File: src/rtl/bus_arbiter.sv
// Two-master arbiter for the serial system bus: grants, mux select and tenure watchdog.
// Optional ARB_ROUND_ROBIN_EN: ties go to the master that did not win the previous tenure.
module bus_arbiter #(
   parameter int unsigned TIMEOUT_CYCLES = 1024,
   parameter int unsigned CNT_W          = 11
) (
   input  logic clk,
   input  logic reset,
   input  logic m1_request,
   input  logic m2_request,
   input  logic bus_done,
   output logic m1_grant,
   output logic m2_grant,
   output logic arbitor_busy,
   output logic bus_busy,
   output logic master_sel,
   output logic timeout_flag
);

   typedef enum logic [2:0] {
      StIdle,
      StArbitrate,
      StGrant1,
      StGrant2,
      StRelease
   } state_e;

   localparam logic [CNT_W-1:0] CntMax      = '1;
   localparam logic [CNT_W-1:0] TimeoutLast = CNT_W'(TIMEOUT_CYCLES - 1);
   localparam bit               WdogEn      = (TIMEOUT_CYCLES != 0);

   state_e           state;
   logic [CNT_W-1:0] count;
   logic             any_req;
   logic             tie_sel;
   logic             win_sel;
   logic             own_req;
   logic             wdog_hit;
   logic             tenure_end;

`ifdef ARB_ROUND_ROBIN_EN
   // 0 = master 1 won the last tenure, 1 = master 2
   logic last_winner;

   assign tie_sel = ~last_winner;
`else
   assign tie_sel = 1'b0;
`endif

   assign any_req    = m1_request | m2_request;
   assign own_req    = (state == StGrant1) ? m1_request : m2_request;
   assign wdog_hit   = WdogEn && (count == TimeoutLast);
   assign tenure_end = wdog_hit || !own_req || bus_done;

   always_comb begin
      win_sel = 1'b0;
      if (m1_request && m2_request) begin
         win_sel = tie_sel;
      end else begin
         win_sel = ~m1_request;
      end
   end

   always_ff @(posedge clk or negedge reset) begin
      if (!reset) begin
         state        <= StIdle;
         count        <= '0;
         m1_grant     <= 1'b0;
         m2_grant     <= 1'b0;
         arbitor_busy <= 1'b0;
         bus_busy     <= 1'b0;
         master_sel   <= 1'b0;
         timeout_flag <= 1'b0;
`ifdef ARB_ROUND_ROBIN_EN
         last_winner  <= 1'b1;
`endif
      end else begin
         timeout_flag <= 1'b0;
         unique case (state)
            StIdle: begin
               if (any_req) begin
                  state        <= StArbitrate;
                  arbitor_busy <= 1'b1;
                  bus_busy     <= 1'b1;
               end
            end
            StArbitrate: begin
               arbitor_busy <= 1'b0;
               if (!any_req) begin
                  state    <= StIdle;
                  bus_busy <= 1'b0;
               end else begin
                  state      <= win_sel ? StGrant2 : StGrant1;
                  count      <= '0;
                  master_sel <= win_sel;
                  m1_grant   <= ~win_sel;
                  m2_grant   <= win_sel;
`ifdef ARB_ROUND_ROBIN_EN
                  last_winner <= win_sel;
`endif
               end
            end
            StGrant1, StGrant2: begin
               // Saturate so a long tenure can never wrap into a false timeout
               if (count != CntMax) begin
                  count <= count + 1'b1;
               end
               if (tenure_end) begin
                  state        <= StRelease;
                  m1_grant     <= 1'b0;
                  m2_grant     <= 1'b0;
                  timeout_flag <= wdog_hit;
               end
            end
            StRelease: begin
               state    <= StIdle;
               bus_busy <= 1'b0;
            end
            default: begin
               state        <= StIdle;
               m1_grant     <= 1'b0;
               m2_grant     <= 1'b0;
               arbitor_busy <= 1'b0;
               bus_busy     <= 1'b0;
            end
         endcase
      end
   end

   grant_mutex: assert property (@(posedge clk) disable iff (!reset) !(m1_grant && m2_grant));

endmodule

File: config.mk
export PLATFORM = ihp-sg13g2
export DESIGN_NAME = bus_arbiter
export DESIGN_NICKNAME = d
export VERILOG_FILES = /design/src/rtl/bus_arbiter.sv
export SDC_FILE = /design/constraint.sdc
export NUM_CORES = 1
export LEC_CHECK = 0
export ABC_AREA = 1
export ABC_CLOCK_PERIOD_IN_PS = 1520
export BUFFER_PORTS_ARGS = -buffer_cell sg13g2_buf_4
export CORE_MARGIN = 20
export CORE_UTILIZATION = 45
export DETAILED_ROUTE_END_ITERATION = 8
export GPL_ROUTABILITY_DRIVEN = 1
export GPL_TIMING_DRIVEN = 0
export PLACE_DENSITY = 0.75
export SYNTH_ARGS = -nofsm -noshare
export SYNTH_HDL_FRONTEND = slang
export SYNTH_SLANG_ARGS = --single-unit
File: constraint.sdc
create_clock -name clk -period 1.52 [get_ports clk]
set_input_delay 0.304 -clock clk [delete_from_list [all_inputs] [get_ports clk]]
set_output_delay 0.304 -clock clk [all_outputs]
set_load 0.02 [all_outputs]
; Word-level counts from Yosys, hierarchy flattened
; Cells that the tools add are included.
[word_totals]
register_bits = 20
wordCells = 62
[classes]
muxes = 21
n_eq_ne = 11
add_sub_neg = 1
n_reduce_logical = 15
bitwise_logic = 6
[ops]
columns = cell, n
row1 = $mux W11, 2
row2 = $pmux W11 S2, 1
row3 = $add A11 B1 Y11 const B, 1
row4 = $eq A11 B10 Y1 const B, 1
row5 = $ne A11 B11 Y1 const B, 1
row6 = $mux W1, 10
row7 = $ne A2 B2 Y1 const B, 5
row8 = $pmux W1 S3, 3
row9 = $pmux W3 S3, 1
row10 = $reduce_and A3 Y1, 3
row11 = $eq A3 B2 Y1 const B, 2
row12 = $mux W3, 2
row13 = $reduce_and A2 Y1, 3
row14 = $not A1 Y1, 5
row15 = $reduce_or A2 Y1, 2
row16 = $eq A3 B1 Y1 const B, 1
row17 = $eq A3 B3 Y1 const B, 1
row18 = $logic_not A3 Y1, 1
row19 = $reduce_or A3 Y1, 1
row20 = $logic_or A1 B1 Y1, 2
row21 = $mux W2, 1
row22 = $pmux W1 S2, 1
row23 = $reduce_bool A2 Y1, 1
row24 = $logic_and A1 B1 Y1, 1
row25 = other kinds (2), 2

; Depth between registers and ports, before layout
; Gate-level depths: netlist (run 1).
[logic_depth]
ltp_word = 7
depth_mapped = 10

; Worst setup path before layout (run 1)
; Ideal clock, no wire load.
[synth_timing]
kind = register to register
startpoint = reg count[0]
endpoint = reg count[0]
period_less_slack_ns = 1.144
setup_ns = 0.128
path_stages_with_launch = 11
arrival_time_ns = 1.015
slack_ns = 0.376
required_ns = 1.392
n_path_buf = 0
cell_sequence = dfrbpq_1 nand2_2 nor3_2 nand4_1 nor2_2 nand2_2 nor2b_2 nand2_2 nand2_2 nand2_1 o21ai_1
[synth_via]
elab_chain_cells = 3
elab_cells_between_ends = 6
classes_between = add/sub (1) / eq/ne (2) / mux (2) / reduce/logical (1)
[synth_lines]
columns = element, line
row1 = from (decl), 33  ; logic [CNT_W-1:0] count;
row2 = from (signal assigned), 106  ; count <= count + 1'b1;
row3 = $add A11 B1 Y11 / $ne A11 B11 Y1 (equally long branches), "106, 105"
row4 = $mux W11 / $ne A2 B2 Y1 (equally long branches), -
row5 = $pmux W11 S2 / $reduce_and A3 Y1 (equally long branches), -
; Several ways; a longest one is shown, not always the timed one. The select of a mux whose other input is x is not followed.
; A chain may end at the register's enable or synchronous reset.

; Worst setup path in the final report (run 1)
[layout_timing]
startpoint = reg count[0]
endpoint = reg count[1]
; Same word-level chain as after synthesis.

==> impl_metrics.ini, run 1 <==
[outcome]
status = finished clean

[global_route]
grt_remaining_overflow = 0
grtUsagemetal4 = 0
grt_pass1_wl_um = 4900
top_usage_layer = Metal2
grt_use_metal2 = 0.106
grt_usage = 0.0418
grt_max_degree = 9
antenna_found_initial = 0
use_metal3 = 0.0666
first_global_vias = 852

[clock_tree]
clkSlewWorstSetupHoldPaths_ns = 0.06
tritoncts = built
root_buffer = buf_2
cts_sinks = 20
htree_levels = 2
cts_buffers = 5
cts_buffer_depth = 2
hold_buffers = 0
clk_latency_ns = 0.19

[timing]
hold_violations = 0
finalWorstSetupSlack_ns = 0.135
timing.hold.ws_ns = 0.287
setup_viol = 0
relSlewSlack = 0.904
fin_crit_sh = 0.911
drv_slew = 0
drv_fanout = 0
tns_ns = 0
timing.fmax_ghz = 0.722
worstMarginPinSlew_ns = 0.240
finalClockSkew_ns = 0.00469
period_needed_ns = 1.38

[setup_path]
path_cells = nand2_2 -> nor3_2 -> nand4_1 -> nor2_2 -> nand2_2 -> nor2b_2 -> nand2_2 -> nand2_2 -> buf_2 -> nand2_1 -> o21ai_1
end_kind = register
crit_fanout = 8
crit_path_frequent_cell = nand2_2
critPathLaunchType = register
critPathRequiredTime_ns = 1.58
cp_slowest_cell = dfrbpq_1
critPathKind = reg2reg
timing.critical_path.arrival_ns = 1.45
critPathMaxStageDelay_ns = 0.23

[yosys]
synthCells = 123
synthDistinctLibCells = 19
synth_seq_cells = 20
syn_area_sq_um = 1810
yosysTopAreaCellShare = 0.540
synth_top_flop_cell = dfrbpq_1
synth_area_leaders = dfrbpq_1 (54%), nand2_1 (12%), inv_1 (5.4%), o21ai_1 (4.5%), nand2_2 (4.2%)
yosysTopAreaCell = dfrbpq_1
synth_warnings = 1
seq_area_frac_synth = 0.540
synthMostInstantiatedCell = nand2_1
synth_nets = 128
synthTopCellsByCount = nand2_1 (30), dfrbpq_1 (20), inv_1 (18)
avgSynthCellArea_sq_um = 14.8

[pwr]
peakVddDrop_mv = 10.9
power_uw = 1550
p_per_area_nw_per_um2 = 750
p_leak_uw = 0.116

[final_layout]
diodes = 0
drive_gt1_frac = 0.199
syn_to_final_growth_pct = 14.2
multi_input_area_sq_um = 728
seqCellArea_sq_um = 980
post-route-util = 0.545
finalNetCount = 153
nFillCells = 222

[floorplan]
start_util = 0.477
die_w_um = 104
core_sq_um = 3800
die_area_sq_um = 10700
rows = 16
die_h_um = 104
tap_cells = 0
pin_count = 11

[detailed_routing]
firstDrtPassIters = 4
vias = 817
vias_per_cell = 5.60
wl_per_cell_um = 19.8
drt-initial-drc-count = 32
postRouteWirelength_um = 2900
drc = 0
drtAntennaViolNets = 0

[flow_run]
maxCapViolations = 0

[placement]
pre_cts_slack_ns = 0.0318
gp_congestion = 0.513
portBuffers = 10
hpwl_um = 2300

[worst_hold_path]
hold_class = in2reg
## registers in the layout, summed over array words and instances (netlist names)
signal	cells
arbitor_busy	1
bus_busy	1
count	11
m1_grant	1
m2_grant	1
master_sel	1
state	3
timeout_flag	1
## layout make-up
class	instances	share of cell area
Inverter	19	0.0508
Sequential cell	20	0.473
Buffer	1	0.00438
Clock buffer	5	0.0219
Timing Repair Buffer	18	0.0989
Multi-Input combinational cell	83	0.351
## report_power, final
part | internal, uW | switching, uW
logic | 186 | 255
clock network | 65.3 | 104
registers | 887 | 55.6
## layout by cell type (no fill, tap or decap), drive strengths merged
cell    synthesis  layout
nand4           1       1
nor2b           2       2
nor3            6       6
nand2          37      37
a21o            1       1
nand3           8       8
buf             1      24
mux2            1       1
dfrbpq         20      20
nor2           11      11
o21ai           9       9
inv            19      19
a21oi           3       3
nand2b          4       4
## cell families after synthesis
kind of cell	Yosys count	synth area share
AO/OA/AOI/OAI	13	0.0670
multiplexers	1	0.0100
flip-flops	20	0.540
buffers and inverters	20	0.0630
AND/OR/NAND/NOR	69	0.320
## path summary, 6_finish.rpt
path | startpoint | endpoint | slack, ns | depth (start not counted)
worst max-delay path | count[0]$_DFFE_PN0P_ | count[1]$_DFFE_PN0P_ | 0.14 | 11
min in group asynchronous | reset | master_sel$_DFFE_PN0P_ | 0.46 | 2
worst max register to register | count[0]$_DFFE_PN0P_ | count[1]$_DFFE_PN0P_ | 0.14 | 11
worst min register to register | m1_grant$_DFFE_PN0P_ | m1_grant$_DFFE_PN0P_ | 0.30 | 2
worst min-delay path | m1_request | m1_grant$_DFFE_PN0P_ | 0.29 | 3
max in group asynchronous | reset | count[10]$_DFFE_PN0P_ | 0.76 | 3
## critical path, delay by kind of cell, from the launching register on
kind / cells / cell delay (ns)
simple gates: 9 / 0.85
flops: 1 / 0.23
buf+inv: 1 / 0.12
compound gates: 1 / 0.05
## layer usage
layer / wire (um) / vias to the layer above
Metal4: 32 / 0
Metal5: 0 / -
Metal3: 1170 / 6
Metal2: 1700 / 362
Metal1: - / 449
## metrics by stage
stage                     area, sq um  std cells
after global routing             2070        146
after global placement           1960        133
after detailed placement         2000        138
after floorplan                  1810        123
after CTS                        2040        143
final                            2070        146
## timing repair
item,in CTS,in global routing
resized for setup,0,2
setup buffers,0,3
endpoints found under the setup margin,0,8
No activity file was read; power rests on OpenSTA's default activity.
==> run 2, diff against run 1 <==
--- a/config.mk
+++ b/config.mk
@@ -13,7 +13,7 @@
 export DETAILED_ROUTE_END_ITERATION = 8
 export GPL_ROUTABILITY_DRIVEN = 1
 export GPL_TIMING_DRIVEN = 0
-export PLACE_DENSITY = 0.75
+export PLACE_DENSITY = 0.65
 export SYNTH_ARGS = -nofsm -noshare
 export SYNTH_HDL_FRONTEND = slang
 export SYNTH_SLANG_ARGS = --single-unit
==> run 2 against run 1 <==
  * Register-to-register slack barely moved
  * Clock skew is essentially flat
  * Sequential power about the same
  * Largest cell class unchanged
  * Final area down 0.61%
  * Non-clock buffer count shrank 1
==> impl_metrics.ini, run 2 (synthesis gave the netlist of run 1 again) <==
[timing]
finalClockSkew_ns = 0.00460
drv_fanout = 0
timing.fmax_ghz = 0.728
tns_ns = 0
hold_violations = 0
timing.hold.ws_ns = 0.293
rsz0062_at_grt = no
setup_viol = 0
period_needed_ns = 1.37
relSlewSlack = 0.905
worstMarginPinSlew_ns = 0.239
drv_slew = 0
finalWorstSetupSlack_ns = 0.146
fin_crit_sh = 0.904

[global_route]
grt_remaining_overflow = 0
grt_max_degree = 9
grt_pass1_wl_um = 4740
grt_usage = 0.0409
antenna_found_initial = 0
first_global_vias = 829

[detailed_routing]
dr_wl_metal3_um = 1210
drtAntennaViolNets = 0
dr_wl_metal4_um = 83
drc = 0
vias = 819
postRouteWirelength_um = 2840
drt-initial-drc-count = 29
wl_per_cell_um = 19.6
vias_per_cell = 5.65
metal2Wirelength_um = 1550
firstDrtPassIters = 4

[setup_path]
critPathRequiredTime_ns = 1.58
timing.critical_path.arrival_ns = 1.44
crit_fanout = 8
critPathLaunchType = register
crit_path_start = count[0]$_DFFE_PN0P_
ff2ff_setup_slack_ns = 0.15
critPathKind = reg2reg
regToRegStartpoint = count[0]$_DFFE_PN0P_
end_kind = register

[final_layout]
final_common_cell = nand2_1
diodes = 0
syn_to_final_growth_pct = 13.5
nFillCells = 225
drive_gt1_frac = 0.200
finalNetCount = 152
top_register = count
reg.largest.list = count x11, state x3
largest_register_ffs = 11
final_cell_mix = nand2_1 (30), dfrbpq_1 (20), inv_1 (18), nor2_1 (10), buf_4 (10)

[placement]
pre_cts_slack_ns = 0.0368
portBuffers = 10
gp_congestion = 0.488
hpwl_um = 2190

[clock_tree]
cts_buffers = 5
clk_latency_ns = 0.19
root_buffer = buf_2
cts_buffer_depth = 2
cts_sinks = 20
htree_levels = 2
clkSlewWorstSetupHoldPaths_ns = 0.06
tritoncts = built

[outcome]
status = finished clean

[floorplan]
core_sq_um = 3800
pin_count = 11
die_h_um = 104
rows = 16
tap_cells = 0
die_w_um = 104
die_area_sq_um = 10700
start_util = 0.477

[pwr]
p_leak_uw = 0.117
peakVddDrop_mv = 4.39
p_per_area_nw_per_um2 = 753

[worst_hold_path]
hold_class = in2reg
min_from = m1_request

[flow_run]
maxCapViolations = 0
## run 2: cell count changes in the layout (fill, tap and decap cells not counted)
cell | before | now
nor3_1 | 4 | 5
buf_1 | 7 | 5
nor3_2 | 2 | 1
buf_2 | 7 | 8
## run 2: final cells by class
cell class              instances  area, sq um  area share
clock buffers                   5         45.4      0.0220
inverters                      19          105      0.0511
flip-flops and latches         20          980       0.476
multi-input cells              83          720       0.350
plain buffers                   1         9.07     0.00441
repair buffers                 17          200      0.0969
## run 2: critical path: stages, from the launching register on
cell and delay, ns:
dfrbpq_1 0.23, nand2_2 0.09, nor3_2 0.12, nand4_1 0.13
buf_2 0.12, nor2_2 0.08, nand2_2 0.07, nor2b_2 0.08
nand2_2 0.06, nand2_2 0.04, buf_2 0.12, nand2_1 0.06
o21ai_1 0.04
## run 2: worst paths after layout
check	to	cells past startpoint
max in group asynchronous	count[5]$_DFFE_PN0P_	3
min in group asynchronous	count[9]$_DFFE_PN0P_	2
hold / removal	m1_grant$_DFFE_PN0P_	3
hold reg to reg	count[3]$_DFFE_PN0P_	2
setup reg to reg	count[7]$_DFFE_PN0P_	12
setup / recovery	count[7]$_DFFE_PN0P_	12
## run 2: layer usage
| layer | up-vias | share of wire | GRT usage |
|---|---|---|---|
| Metal3 | 18 | 0.43 | 0.0611 |
| Metal5 | - | 0 | 0 |
| Metal2 | 357 | 0.55 | 0.109 |
| Metal1 | 444 | - | - |
| Metal4 | 0 | 0.029 | 0 |
## run 2: report_power, final
group | internal (uW) | switching [uW]
Sequential | 887 | 53.3
Clock | 65.5 | 109
Combinational | 186 | 251
Total | 1140 | 413
## run 2: metrics by stage
step / instances / total power (uW) / utilization / area [sq um]
2_1_floorplan: 123 / 1230 / - / 1810
3_3_place_gp: 133 / 1370 / 0.515 / 1960
3_5_place_dp: 138 / 1390 / 0.525 / 2000
4_1_cts: 143 / 1570 / 0.537 / 2040
5_1_grt: 145 / 1650 / 0.542 / 2060
6_report: 145 / 1550 / 0.542 / 2060
## run 2: what timing repair did
action	in CTS	in global routing
setup endpoints to repair	0	8
setup buffers	0	2
hold buffers	0	0
resized for setup	0	1
==> run 3, diff against run 2 <==
--- a/config.mk
+++ b/config.mk
@@ -6,7 +6,7 @@
 export NUM_CORES = 1
 export LEC_CHECK = 0
 export ABC_AREA = 1
-export ABC_CLOCK_PERIOD_IN_PS = 1520
+export ABC_CLOCK_PERIOD_IN_PS = 1400
 export BUFFER_PORTS_ARGS = -buffer_cell sg13g2_buf_4
 export CORE_MARGIN = 20
 export CORE_UTILIZATION = 45
==> constraint.sdc (replaced) <==
create_clock -name clk -period 1.4 [get_ports clk]
set_input_delay 0.28 -clock clk [delete_from_list [all_inputs] [get_ports clk]]
set_output_delay 0.28 -clock clk [all_outputs]
set_load 0.02 [all_outputs]
==> run 3 against run 2 <==
  * Clock power grew 11%
  * Final cell count grew 4.8%
  * Final area grew 3.3%
  * First-iteration DRC count is the same
  * Die area is the same
  * Highest routed layer unchanged
==> impl_metrics.ini, run 3 (synthesis gave the netlist of run 1 again) <==
[worst_hold_path]
hold_class = in2reg
min_from = m1_request

[clock_tree]
cts_sinks = 20
root_buffer = buf_2
tritoncts = built
htree_levels = 2
cts_buffer_depth = 2
cts_buffers = 5
clk_latency_ns = 0.19
clkSlewWorstSetupHoldPaths_ns = 0.06

[timing]
worstMarginPinSlew_ns = 0.248
fin_crit_sh = 0.923
relSlewSlack = 0.901
drv_fanout = 0
drv_slew = 0
hold_violations = 0
period_needed_ns = 1.29
setup_viol = 0
finalClockSkew_ns = 0.00309
timing.fmax_ghz = 0.774

[final_layout]
nFillCells = 227
syn_to_final_growth_pct = 17.3
fin_cells = 152
reg.largest.list = count x11, state x3
diodes = 0
final_cell_mix = nand2_1 (30), inv_1 (18), dfrbpq_1 (18), buf_1 (13), buf_4 (11)
drive_gt1_frac = 0.211
stdcell_area_sq_um = 2130
multi_input_area_sq_um = 731
seqCellArea_sq_um = 983
largest_register_ffs = 11
finalNetCount = 159
final_common_cell = nand2_1
top_register = count

[global_route]
antenna_found_initial = 0
first_global_vias = 836
grt_max_degree = 9
grt_pass1_wl_um = 4770
grt_remaining_overflow = 0
grt_usage = 0.0411

[setup_path]
critPathRequiredTime_ns = 1.47
critPathKind = reg2reg
end_kind = register
crit_path_frequent_cell = nand2_2
crit_path_start = count[0]$_DFFE_PN0P_
path_delay_family = simple AND/OR/NAND/NOR gates
regToRegStartpoint = count[0]$_DFFE_PN0P_
ff2ff_setup_slack_ns = 0.11
path_cells = nand2_2 -> nor3_2 -> nand4_1 -> nor2_2 -> nand2_2 -> nor2b_2 -> nand2_2 -> nand2_2 -> buf_4 -> nand2_1 -> o21ai_1
critPathBufInv = 1
critPathMaxStageDelay_ns = 0.21
timing.critical_path.arrival_ns = 1.36
critPathLaunchType = register
cp_slowest_cell = dfrbpq_2
crit_fanout = 8

[detailed_routing]
postRouteWirelength_um = 3020
dr_wl_metal4_um = 60
vias = 830
firstDrtPassIters = 4
wl_per_cell_um = 19.9
metal2Wirelength_um = 1730
drt-initial-drc-count = 29
vias_per_cell = 5.46
drtAntennaViolNets = 0
dr_wl_metal3_um = 1230
drc = 0

[pwr]
p_leak_uw = 0.112
peakVddDrop_mv = 4.77
p_seq_frac = 0.594
swShare = 0.268
p_int_uw = 1260
power_uw = 1720
comb_power_share = 0.294
p_switching_uw = 461
p_per_area_nw_per_um2 = 809
p_clk_frac = 0.112

[floorplan]
core_sq_um = 3800
start_util = 0.477
tap_cells = 0
rows = 16
die_w_um = 104
die_h_um = 104
die_area_sq_um = 10700
pin_count = 11

[flow_run]
maxCapViolations = 0

[placement]
dp.cells = 138
gp_congestion = 0.488
hpwl_um = 2190
postPlaceCellArea_sq_um = 2000
portBuffers = 10

[outcome]
status = finished clean
[run 3: cell types whose count changed in the layout (fill, tap and decap cells not counted), sizes merged]
cell / delta
buf: +7
[run 3: layout make-up]
cell class	count	area share
timing repair buffer	24	0.119
multi-input combinational	83	0.344
inverter	19	0.0494
buffer	1	0.00426
sequential	20	0.462
clock buffer	5	0.0213
[run 3: repair_timing]
action / 4_1_cts / 5_1_grt
pin swaps: 1 / 4
endpoints found under the setup margin: 8 / 12
hold buffers: 0 / 0
resized for setup: 1 / 5
setup buffers: 1 / 8
gates cloned: 0 / 0
[run 3: layer usage]
metal	share of wire	vias up	GRT usage
Metal4	0.020	0	0
Metal5	0	-	0
Metal3	0.41	8	0.0615
Metal2	0.57	363	0.109
Metal1	-	459	-
[run 3: worst paths after layout]
path	to	depth (start not counted)
worst min-delay path	m1_grant$_DFFE_PN0P_	3
max in group asynchronous	count[8]$_DFFE_PN0P_	3
min in group asynchronous	count[9]$_DFFE_PN0P_	2
worst max register to register	count[7]$_DFFE_PN0P_	11
worst min register to register	count[3]$_DFFE_PN0P_	2
worst max-delay path	count[7]$_DFFE_PN0P_	11
[run 3: worst reg2reg max path, stage by stage (launching register included)]
cell	delay, ns
dfrbpq_2	0.21
nand2_2	0.08
nor3_2	0.13
nand4_1	0.18
nor2_2	0.12
nand2_2	0.07
nor2b_2	0.07
nand2_2	0.05
nand2_2	0.04
buf_4	0.11
nand2_1	0.06
o21ai_1	0.04
[run 3: per-stage QoR]
stage / hold slack, ns / worst slack, ns / utilization / setup TNS (ns)
2_1_floorplan: 0.266 / 0.256 / - / 0
3_3_place_gp: 0.275 / 0.0929 / 0.515 / 0
3_5_place_dp: 0.281 / -0.0832 / 0.525 / -0.500
4_1_cts: 0.266 / 0.0309 / 0.539 / 0
5_1_grt: 0.257 / -0.0146 / 0.560 / -0.0270
6_report: 0.267 / 0.108 / 0.560 / 0
[run 3: power by group through the flow]
stage,Sequential (uW),Clock [uW],Combinational (uW)
finish,1020,193,506
global placement,1030,0,457
global route,1030,220,567
detailed placement,1030,0,476
CTS,1020,200,482
floorplan,1050,0,276
